$ cat src/rtl/ext_intr_arbiter.sv
// ext_intr_arbiter: fixed-priority external interrupt arbiter with claim/complete handshake
module ext_intr_arbiter #(
  parameter int          NUM_SRC    = 8,
  parameter int          CAUSE_BASE = 16,
  parameter logic [31:0] EDGE_MASK  = 32'h0
) (
  input  logic               clk_i,
  input  logic               rst_ni,
  input  logic [NUM_SRC-1:0] src_i,
  input  logic               claim_i,
  input  logic               complete_i,
  input  logic               cfg_we_i,
  input  logic [1:0]         cfg_addr_i,
  input  logic [31:0]        cfg_wdata_i,
  output logic [31:0]        cfg_rdata_o,
  output logic               m_ext_intr_o,
  output logic [30:0]        mcause_o,
  output logic               busy_o
);
  localparam int ID_W = $clog2(NUM_SRC);

  typedef enum logic [1:0] {IDLE, REQ, SERVING} state_t;

  state_t             state, state_nxt;
  logic [NUM_SRC-1:0] enable, enable_nxt, pending, pending_nxt, src_q;
  logic [NUM_SRC-1:0] edge_m, rise, w1c, claim_clr, cand, cand_nxt;
  logic [ID_W-1:0]    active_id, winner;
  logic [30:0]        mcause_q;
  logic [31:0]        enable_rd, pending_rd, status_rd;
  logic               any_cand;
  logic               unused_ok;

  assign unused_ok   = &{1'b0, cfg_wdata_i};
  assign edge_m      = EDGE_MASK[NUM_SRC-1:0];
  assign rise        = src_i & ~src_q & edge_m;
  assign w1c         = (cfg_we_i && cfg_addr_i == 2'd1) ? cfg_wdata_i[NUM_SRC-1:0] : '0;
  assign claim_clr   = (state == REQ && claim_i) ? (NUM_SRC'(1) << active_id) : '0;
  // A new edge beats any clear (W1C or claim) landing in the same cycle
  assign pending_nxt = (edge_m & ((pending & ~(w1c | claim_clr)) | rise)) | (~edge_m & src_i);
  assign enable_nxt  = (cfg_we_i && cfg_addr_i == 2'd0) ? cfg_wdata_i[NUM_SRC-1:0] : enable;
  assign cand        = pending & enable;
  assign cand_nxt    = pending_nxt & enable_nxt;
  assign any_cand    = |cand;

  always_comb begin
    winner = '0;
    for (int i = NUM_SRC - 1; i >= 0; i--)
      if (cand[i]) winner = ID_W'(i);
  end

  always_ff @(posedge clk_i) begin
    if (!rst_ni) begin
      enable  <= '0;
      pending <= '0;
      src_q   <= '0;
    end else begin
      enable  <= enable_nxt;
      pending <= pending_nxt;
      src_q   <= src_i;
    end
  end

  always_ff @(posedge clk_i) begin
    if (!rst_ni) state <= IDLE;
    else         state <= state_nxt;
  end

  // Withdraw looks at next-cycle candidates so a disabling write drops the request at once
  always_comb begin
    state_nxt = state == IDLE ? (any_cand ? REQ : IDLE) :
                state == REQ  ? (claim_i ? SERVING : (cand_nxt[active_id] ? REQ : IDLE)) :
                                (complete_i ? IDLE : SERVING);
  end

  always_comb begin
    m_ext_intr_o = state == REQ;
    busy_o       = state != IDLE;
    mcause_o     = mcause_q;
  end

  always_ff @(posedge clk_i) begin
    if (!rst_ni) begin
      active_id <= '0;
      mcause_q  <= '0;
    end else if (state == IDLE && any_cand) begin
      active_id <= winner;
      mcause_q  <= 31'(CAUSE_BASE) + 31'(winner);
    end else if (state_nxt == IDLE) begin
      mcause_q  <= '0;
    end
  end

  always_comb begin
    enable_rd                 = '0;
    enable_rd[NUM_SRC-1:0]    = enable;
    pending_rd                = '0;
    pending_rd[NUM_SRC-1:0]   = pending;
    status_rd                 = '0;
    status_rd[31]             = state == SERVING;
    status_rd[30]             = state == REQ;
    status_rd[ID_W-1:0]       = active_id;
    cfg_rdata_o = cfg_addr_i == 2'd0 ? enable_rd :
                  cfg_addr_i == 2'd1 ? pending_rd :
                  cfg_addr_i == 2'd2 ? status_rd : '0;
  end
endmodule

$ cat config.mk
export PLATFORM = ihp-sg13g2
export DESIGN_NAME = ext_intr_arbiter
export DESIGN_NICKNAME = d
export VERILOG_FILES = /design/src/rtl/ext_intr_arbiter.sv
export SDC_FILE = /design/constraint.sdc
export NUM_CORES = 1
export LEC_CHECK = 0
export BUFFER_PORTS_ARGS = -buffer_cell sg13g2_buf_2
export CAP_MARGIN = 15
export CORE_UTILIZATION = 50
export CTS_CLUSTER_SIZE = 8
export DETAILED_ROUTE_END_ITERATION = 6
export PLACE_DENSITY = 0.93
export SYNTH_ARGS = -nofsm -noshare
export SYNTH_HDL_FRONTEND = slang
export SYNTH_SLANG_ARGS = --single-unit
$ cat constraint.sdc
create_clock -name clk_i -period 2.4 [get_ports clk_i]
set_clock_uncertainty 0.15 [all_clocks]
set_input_delay 0.36 -clock clk_i [delete_from_list [all_inputs] [get_ports clk_i]]
set_output_delay 0.36 -clock clk_i [all_outputs]
set_load 0.1 [all_outputs]
==> results of run 1 <==
-- kinds of logic after synthesis --
family	count (synthesis)	synth area share, %
muxes	9	5.264
buffers and inverters	65	15.15
other	2	0.4679
and+or+nand+nor	84	23.57
DFF	25	39.48
AOI/OAI and AO/OA	48	16.07
-- final timing paths --
kind / start / depth (start not counted) / endpoint
worst max-delay path: cfg_addr_i[0] / 6 / cfg_rdata_o[3]
worst min-delay path: src_i[0] / 2 / pending[0]
worst max register to register: active_id[0] / 7 / state[0]
worst min register to register: mcause_o[0] / 2 / mcause_o[0]
-- power groups by stage --
| stage | Combinational (mW) | Clock, mW | Sequential (mW) |
|---|---|---|---|
| 6_report | 0.252 | 0.171 | 0.586 |
| 5_1_grt | 0.264 | 0.197 | 0.585 |
| 4_1_cts | 0.248 | 0.177 | 0.585 |
| 3_5_place_dp | 0.247 | 0 | 0.593 |
| 3_3_place_gp | 0.245 | 0 | 0.592 |
| 2_1_floorplan | 0.232 | 0 | 0.591 |
-- worst max-delay path, cell delays in order --
cell      delay (ns)
buf_2           0.09
buf_1           0.13
buf_1           0.14
nand2b_1        0.10
a21oi_1         0.09
buf_2           0.24
-- sequential cells by signal (all words and copies together) (netlist names) --
register and cells:
mcause_o 4, active_id 3, pending 8, state 2, enable 8
-- layout make-up --
cell class | count | area [um^2] | area share (%)
multi-input cells | 141 | 1393 | 37.65
flip-flops and latches | 25 | 1225 | 33.09
tie cells | 74 | 537.1 | 14.51
repair buffers | 46 | 402.8 | 10.88
clock buffers | 5 | 72.58 | 1.961
inverters | 10 | 54.43 | 1.471
clock inverters | 3 | 16.33 | 0.4412
-- layer usage --
metal	global-route usage (%)	vias up
Metal1	-	814
Metal2	17.52	622
Metal3	10.96	45
Metal4	0.1500	0
Metal5	0	-
-- synthesized netlist by cell type --
| master | count | share of area, % |
|---|---|---|
| a22oi_1 | 10 | 3.5 |
| a21o_1 | 2 | 0.82 |
| nand2b_1 | 7 | 2.0 |
| dfrbpq_1 | 25 | 39 |
| and3_1 | 2 | 0.82 |
| inv_1 | 10 | 1.8 |
| buf_1 | 54 | 13 |
| nand3_1 | 8 | 2.3 |
| nor3_1 | 2 | 0.58 |
| o21ai_1 | 17 | 5.0 |
| nand3b_1 | 1 | 0.41 |
| and4_1 | 1 | 0.47 |
| nand2_1 | 18 | 4.2 |
| and2_1 | 23 | 6.7 |
| a21oi_2 | 5 | 2.3 |
| mux2_1 | 9 | 5.3 |
| nor2b_1 | 5 | 1.5 |
| a21oi_1 | 12 | 3.5 |
| buf_8 | 1 | 0.76 |
| and2_2 | 1 | 0.35 |
| tielo | 1 | 0.23 |
| nor2b_2 | 1 | 0.41 |
| nor2_2 | 1 | 0.35 |
| nand4_1 | 1 | 0.35 |
| a221oi_1 | 2 | 0.94 |
| nor2_1 | 13 | 3.0 |
| tiehi | 1 | 0.23 |
-- per-stage QoR --
stage / hold WS [ns] / power, mW / area (um^2) / instances
after floorplan: 0.1576 / 0.8228 / 3625 / 305
after global placement: 0.1694 / 0.8373 / 3612 / 296
after detailed placement: 0.1726 / 0.8400 / 3612 / 296
after CTS: 0.1608 / 1.010 / 3701 / 304
after global routing: 0.1532 / 1.046 / 3701 / 304
final: 0.1681 / 1.009 / 3701 / 304
==> results.py, run 1 <==
metrics = {
    "run_status": {
        "outcome": "completed",
    },
    "critical_path": {
        "critical_path_required_ns": 1.89,
        "cp.arrival_ns": 1.15,
        "startpoint_type": "input port",
        "end_kind": "primary output",
        "rrSetupSlack_ns": 1.11,
        "criticalPathCategory": "in -> out",
        "crit_fanout": 7,
    },
    "timing": {
        "timing_worst_slew_pin_value_ns": 0.2204,
        "hold_viol": 0,
        "timing.final.crit_share_pct": 69.00,
        "slew_viol_final": 0,
        "fmax_mhz": 603.8,
        "setup_viol": 0,
        "rsz0062_at_grt": "false",
        "setup_ws_ns": 0.7439,
        "drv_fanout": 0,
        "layout_min_cycle_time_ns": 1.656,
        "max_slew_margin_pct": 91.21,
        "tns_ns": 0,
    },
    "drt": {
        "wl_metal3_um": 2861,
        "num_vias": 1481,
        "drt-pass1-iter-count": 4,
        "drc": 0,
        "wirelength_um": 6662,
        "via_per_inst": 4.872,
        "wl_metal2_um": 3528,
        "drt-wirelength-per-cell_um": 21.91,
        "ant_nets": 0,
        "wl_metal4_um": 273,
        "dr.max_layer_used": "Metal4",
        "drt_iter0_markers": 89,
    },
    "clock_tree": {
        "tritoncts": "built",
        "numCtsBuffers": 5,
        "cts_root_buffer": "buf_4",
        "h-tree-depth": 2,
        "ctsResizeCount": 0,
        "path_clk_slew_ns": 0.05,
        "clock_sinks": 25,
        "cts_setup_buffers": 0,
        "clock_latency_ns": 0.19,
        "cts.hold.buffers_added": 0,
        "clockBufferDepth": 2,
    },
    "final_layout": {
        "final_common_cell": "tielo",
        "drive_gt1_share_pct": 16.78,
        "num_antenna_cells": 0,
        "n_fill_cell": 331,
        "final_nets": 350,
        "mostFrequentLayoutCells": "49 x tielo, 38 x buf_2, 25 x dfrbpq_1, 25 x tiehi, 23 x and2_1",
        "finish.utilization_pct": 62.58,
        "synthToLayoutAreaGrowth_pct": 19.30,
    },
    "synth": {
        "synth_area_um2": 3103,
        "synthDistinctLibCells": 27,
        "syn_inst": 233,
        "yosysWarnings": 1,
        "synth-seq-cells": 25,
        "yosysSeqAreaShare_pct": 39.48,
        "synth.avg_cell_area_um2": 13.32,
    },
    "power_and_ir_drop": {
        "p_sw_share_pct": 31.32,
        "pwr-share-comb_pct": 25.0,
        "p_sw_mw": 0.3160,
        "p_leak_nw": 151.3,
        "seq_power_share_pct": 58.0,
        "power_density_nw_per_um2": 272.6,
        "intPower_mw": 0.6928,
        "ir_worst_vdd_v": 0.001910,
        "p_clk_share_pct": 17.0,
    },
    "die": {
        "num_rows": 20,
        "die_area_um2": 12940,
        "initial_core_util_pct": 52.45,
        "core_um2": 5915,
        "die_w_um": 113.8,
        "ios": 112,
        "num_tap_cells": 0,
        "die_h_um": 113.8,
    },
    "placed_design": {
        "gp_congestion": 0.5333,
        "dp_slack_ns": 0.7363,
        "port_buffers": 38,
        "dp_hpwl_um": 5537,
    },
    "global_routing": {
        "grt_max_degree": 9,
        "grt_pass1_wl_um": 9756,
        "grt_pass1_vias": 1486,
        "overflow": 0,
        "antenna_found_initial": 0,
        "track_usage_pct": 6.961,
    },
    "run": {
        "drv_cap": 0,
    },
    "hold_path": {
        "hold_path_class": "in -> reg",
    },
}
Note: power is estimated with default switching activity, not from simulation.
==> inputs of run 2 (changes only) <==
--- a/config.mk
+++ b/config.mk
@@ -7,10 +7,10 @@
 export LEC_CHECK = 0
 export BUFFER_PORTS_ARGS = -buffer_cell sg13g2_buf_2
 export CAP_MARGIN = 15
-export CORE_UTILIZATION = 50
+export CORE_UTILIZATION = 42
 export CTS_CLUSTER_SIZE = 8
 export DETAILED_ROUTE_END_ITERATION = 6
-export PLACE_DENSITY = 0.93
+export PLACE_DENSITY = 0.83
 export SYNTH_ARGS = -nofsm -noshare
 export SYNTH_HDL_FRONTEND = slang
 export SYNTH_SLANG_ARGS = --single-unit
==> constraint.sdc (replaced) <==
create_clock -name clk_i -period 1.49 [get_ports clk_i]
set_clock_uncertainty 0.15 [all_clocks]
set_input_delay 0.2235 -clock clk_i [delete_from_list [all_inputs] [get_ports clk_i]]
set_output_delay 0.2235 -clock clk_i [all_outputs]
set_load 0.1 [all_outputs]
==> run 2 against run 1 <==
Compared with the run above:
- clock power grew 60%
- sequential share of layout area shrank 0.65 points
- final cell count grew 1.3%
- worst setup slack lost 0.63 ns
- critical path depth shrank 2
- hold slack lost 0.14 ns
- routed wire length shrank 1.7%
- non-clock buffer count grew 4
- utilization shrank 9.4 points
- largest power group unchanged
- highest routed layer unchanged
==> results.py, run 2 (synthesis results as in run 1) <==
metrics = {
    "timing": {
        "fmax_mhz": 727.2,
        "drv_fanout": 0,
        "layout_min_cycle_time_ns": 1.375,
        "max_slew_margin_pct": 91.25,
        "hold_viol": 0,
        "tns_ns": 0,
        "timing.final.crit_share_pct": 92.29,
        "holdWs_ns": 0.03047,
        "rsz0062_at_grt": "false",
        "timing_worst_slew_pin_value_ns": 0.2195,
        "setup_viol": 0,
        "slew_viol_final": 0,
    },
    "global_routing": {
        "overflow": 0,
        "track_usage_pct": 6.205,
        "grt_max_degree": 9,
        "antenna_found_initial": 0,
        "grt_pass1_vias": 1528,
        "grt_pass1_wl_um": 10000,
    },
    "drt": {
        "wirelength_um": 6552,
        "drt-wirelength-per-cell_um": 21.27,
        "wl_metal2_um": 3519,
        "drt_iter0_markers": 81,
        "drt-pass1-iter-count": 4,
        "via_per_inst": 4.760,
        "num_vias": 1466,
        "wl_metal4_um": 121,
        "ant_nets": 0,
        "drc": 0,
        "wl_metal3_um": 2911,
    },
    "critical_path": {
        "rrSetupSlack_ns": 0.23,
        "path_buf_inv": 2,
        "slowest_stage": "dfrbpq_2",
        "rr_worst_depth": 6,
        "criticalPathCategory": "reg -> out",
        "critical_path_depth": 4,
        "r2r-start": "enable[2]",
        "cp.arrival_ns": 1.00,
        "crit_fanout": 8,
        "cpPeakStageDelay_ns": 0.24,
        "reg2reg_to": "mcause_o[1]",
        "end_kind": "primary output",
        "startpoint_type": "register",
        "worstSetupStartpoint": "active_id[0]",
        "crit_family": "buffers and inverters",
        "path_cells": "buf_1 > a21oi_1 > o21ai_1 > buf_8",
        "critical_path_required_ns": 1.12,
    },
    "clock_tree": {
        "clock_sinks": 25,
        "ctsResizeCount": 0,
        "h-tree-depth": 2,
        "clock_latency_ns": 0.19,
        "clockBufferDepth": 2,
        "cts_root_buffer": "buf_4",
        "numCtsBuffers": 5,
        "path_clk_slew_ns": 0.05,
        "cts.hold.buffers_added": 0,
        "tritoncts": "built",
        "cts_setup_buffers": 0,
    },
    "run_status": {
        "outcome": "completed",
    },
    "placed_design": {
        "port_buffers": 38,
        "dp_hpwl_um": 5502,
        "gp_congestion": 0.5050,
    },
    "final_layout": {
        "final_nets": 354,
        "num_antenna_cells": 0,
        "drive_gt1_share_pct": 17.53,
        "synthToLayoutAreaGrowth_pct": 21.87,
        "mostFrequentLayoutCells": "49 x tielo, 36 x buf_2, 25 x tiehi",
        "final_common_cell": "tielo",
    },
    "hold_path": {
        "hold_path_class": "in -> reg",
        "min_from": "src_i[4]",
        "min_path_cells": 2,
        "min_to": "pending[4]",
    },
    "power_and_ir_drop": {
        "ir_worst_vdd_v": 0.003286,
        "p_leak_nw": 221.0,
        "power_density_nw_per_um2": 430.9,
    },
    "die": {
        "ios": 112,
        "die_area_um2": 14630,
        "num_rows": 22,
        "die_h_um": 121.0,
        "initial_core_util_pct": 43.67,
        "die_w_um": 121.0,
        "num_tap_cells": 0,
        "core_um2": 7105,
    },
    "run": {
        "drv_cap": 0,
    },
}
==> run 2: worst max-delay path by stage <==
| stage | slack, ns | endpoint |
|---|---|---|
| global route | 0.01 | cfg_rdata_o[0] |
| finish | 0.11 | cfg_rdata_o[0] |
| global placement | 0.1 | state[0] |
| floorplan | -0.16 | cfg_rdata_o[30] |
| detailed placement | 0.09 | state[0] |
| CTS | 0.10 | cfg_rdata_o[0] |
==> run 2: stage by stage <==
stage	util (%)	std cells	setup WS, ns	total power, mW	area, um^2
floorplan	-	305	-0.1551	1.331	3685
global placement	51.97	300	0.09534	1.358	3692
detailed placement	51.97	300	0.08537	1.361	3692
CTS	53.22	308	0.1038	1.635	3781
global route	53.22	308	0.01068	1.690	3781
finish	53.22	308	0.1149	1.629	3781
==> run 2: per-layer routing <==
layer	track usage [%]	vias up	part of all wire, %
Metal1	-	824	-
Metal2	15.37	617	54
Metal3	10.05	25	44
Metal4	0	0	1.8
Metal5	0	-	0
==> run 2: area by class of cell <==
class	count	area, um^2
Timing Repair Buffer	50	477.2
Fill cell	426	3324
Tie cell	74	537.1
Clock buffer	5	72.58
Sequential cell	25	1227
Multi-Input combinational cell	141	1397
Inverter	10	54.43
Clock inverter	3	16.33
==> run 2: report_power, final <==
part	switching, mW	internal (mW)
registers	0.0141	0.929
clock network	0.143	0.130
logic	0.349	0.0631
==> inputs of run 3 (changes only) <==
--- a/config.mk
+++ b/config.mk
@@ -10,7 +10,9 @@
 export CORE_UTILIZATION = 42
 export CTS_CLUSTER_SIZE = 8
 export DETAILED_ROUTE_END_ITERATION = 6
+export GPL_TIMING_DRIVEN = 0
 export PLACE_DENSITY = 0.83
+export SETUP_SLACK_MARGIN = 0.02
 export SYNTH_ARGS = -nofsm -noshare
 export SYNTH_HDL_FRONTEND = slang
 export SYNTH_SLANG_ARGS = --single-unit
==> run 3 against run 2 <==
Compared with the run above:
- combinational power rose by 9.2%
- sequential power barely moved
- critical path depth rose by 1
- first-iteration DRC count rose by 15%
- global-route usage rose by 0.69 points
- critical endpoint unchanged
- sequential share of layout area fell by 3.4 points
- via count rose by 10%
- die area did not move
==> results.py, run 3 (synthesis results as in run 1) <==
metrics = {
    "timing": {
        "drv_fanout": 0,
        "hold_viol": 0,
        "timing_worst_slew_pin_value_ns": 0.2197,
        "rsz0062_at_grt": "true",
        "slew_viol_final": 0,
        "timing.final.crit_share_pct": 92.92,
        "max_slew_margin_pct": 91.24,
        "tns_ns": 0,
        "setup_ws_ns": 0.1054,
        "fmax_mhz": 722.2,
        "setup_viol": 0,
        "layout_min_cycle_time_ns": 1.385,
    },
    "critical_path": {
        "critical_path_required_ns": 1.12,
        "criticalPathCategory": "reg -> out",
        "startpoint_type": "register",
        "cp.arrival_ns": 1.01,
        "rr_worst_depth": 6,
        "end_kind": "primary output",
        "crit_fanout": 8,
    },
    "final_layout": {
        "instances_no_fill": 359,
        "num_antenna_cells": 0,
        "mostFrequentLayoutCells": "56 x buf_1, 49 x tielo, 39 x buf_2",
        "synthToLayoutAreaGrowth_pct": 35.96,
        "drive_gt1_share_pct": 16.71,
        "final_area_um2": 4218,
        "final_common_cell": "buf_1",
        "final_nets": 405,
        "finish.utilization_pct": 59.37,
    },
    "drt": {
        "drc": 0,
        "num_vias": 1615,
        "ant_nets": 0,
        "drt_iter0_markers": 93,
        "drt-wirelength-per-cell_um": 20.16,
        "drt-pass1-iter-count": 4,
        "wirelength_um": 7237,
        "via_per_inst": 4.499,
    },
    "clock_tree": {
        "cts_root_buffer": "buf_4",
        "cts.hold.buffers_added": 0,
        "tritoncts": "built",
        "clock_sinks": 25,
        "clockBufferDepth": 2,
        "clock_latency_ns": 0.20,
        "h-tree-depth": 2,
        "path_clk_slew_ns": 0.05,
        "numCtsBuffers": 5,
    },
    "global_routing": {
        "antenna_found_initial": 0,
        "overflow": 0,
        "grt_max_degree": 9,
        "grt_pass1_vias": 1644,
        "track_usage_pct": 6.896,
        "grt_pass1_wl_um": 10840,
    },
    "die": {
        "die_area_um2": 14630,
        "num_tap_cells": 0,
        "ios": 112,
        "die_w_um": 121.0,
        "die_h_um": 121.0,
        "core_um2": 7105,
        "num_rows": 22,
        "initial_core_util_pct": 43.67,
    },
    "placed_design": {
        "port_buffers": 38,
        "dp_slack_ns": -0.2694,
        "place_area_um2": 4075,
        "dp_cells": 349,
        "gp_congestion": 0.5102,
        "dp_hpwl_um": 6186,
    },
    "hold_path": {
        "hold_path_class": "in -> reg",
        "min_path_cells": 2,
    },
    "run_status": {
        "outcome": "completed",
    },
    "power_and_ir_drop": {
        "ir_worst_vdd_v": 0.004095,
        "power_density_nw_per_um2": 396.7,
        "p_leak_nw": 193.2,
    },
    "run": {
        "drv_cap": 0,
    },
}
run 3: changes by cell type in the layout (fill, tap and decap cells not counted):
cell,previous run,this run
buf_2,36,39
buf_8,3,4
buf_1,11,56
buf_4,5,6
buf_16,0,1
run 3: final timing paths:
kind | startpoint | end | slack (ns)
worst max-delay path | active_id[0] | cfg_rdata_o[0] | 0.11
worst min-delay path | src_i[0] | pending[0] | 0.03
worst max register to register | enable[2] | mcause_o[1] | 0.22
worst min register to register | mcause_o[0] | mcause_o[0] | 0.19
run 3: area by class of cell:
cell class | instances | area (um^2)
Buffer | 55 | 471.7
Clock buffer | 5 | 72.58
Clock inverter | 3 | 16.33
Fill cell | 437 | 2887
Inverter | 10 | 54.43
Multi-Input combinational cell | 141 | 1397
Sequential cell | 25 | 1227
Tie cell | 74 | 537.1
Timing Repair Buffer | 46 | 442.7
run 3: metal layers:
metal	track usage, %	vias up	wire [um]
Metal5	0	-	0
Metal4	0	0	150
Metal3	10.62	28	3049
Metal2	17.80	665	4036
Metal1	-	922	-
run 3: report_power, final:
group          internal [mW]  switching (mW)
combinational         0.0890           0.361
sequential             0.929          0.0133
clock                  0.130           0.151
total                   1.15           0.525
run 3: critical path, cell delays in order (launching register included):
cell,delay (ns)
dfrbpq_2,0.23
buf_8,0.09
buf_4,0.11
a21oi_1,0.07
o21ai_1,0.16
buf_8,0.16
run 3: per-stage QoR:
stage | hold slack (ns) | total power [mW]
floorplan | 0.1576 | 1.331
global placement | 0.1753 | 1.384
detailed placement | 0.1854 | 1.391
CTS | 0.01788 | 1.672
global route | 0.01361 | 1.726
finish | 0.02588 | 1.673
run 3: what timing repair did:
action,CTS,global route
gates cloned,0,0
gates resized for setup,5,3
setup buffers,0,2
setup endpoints to repair,7,7
pin swaps,0,2
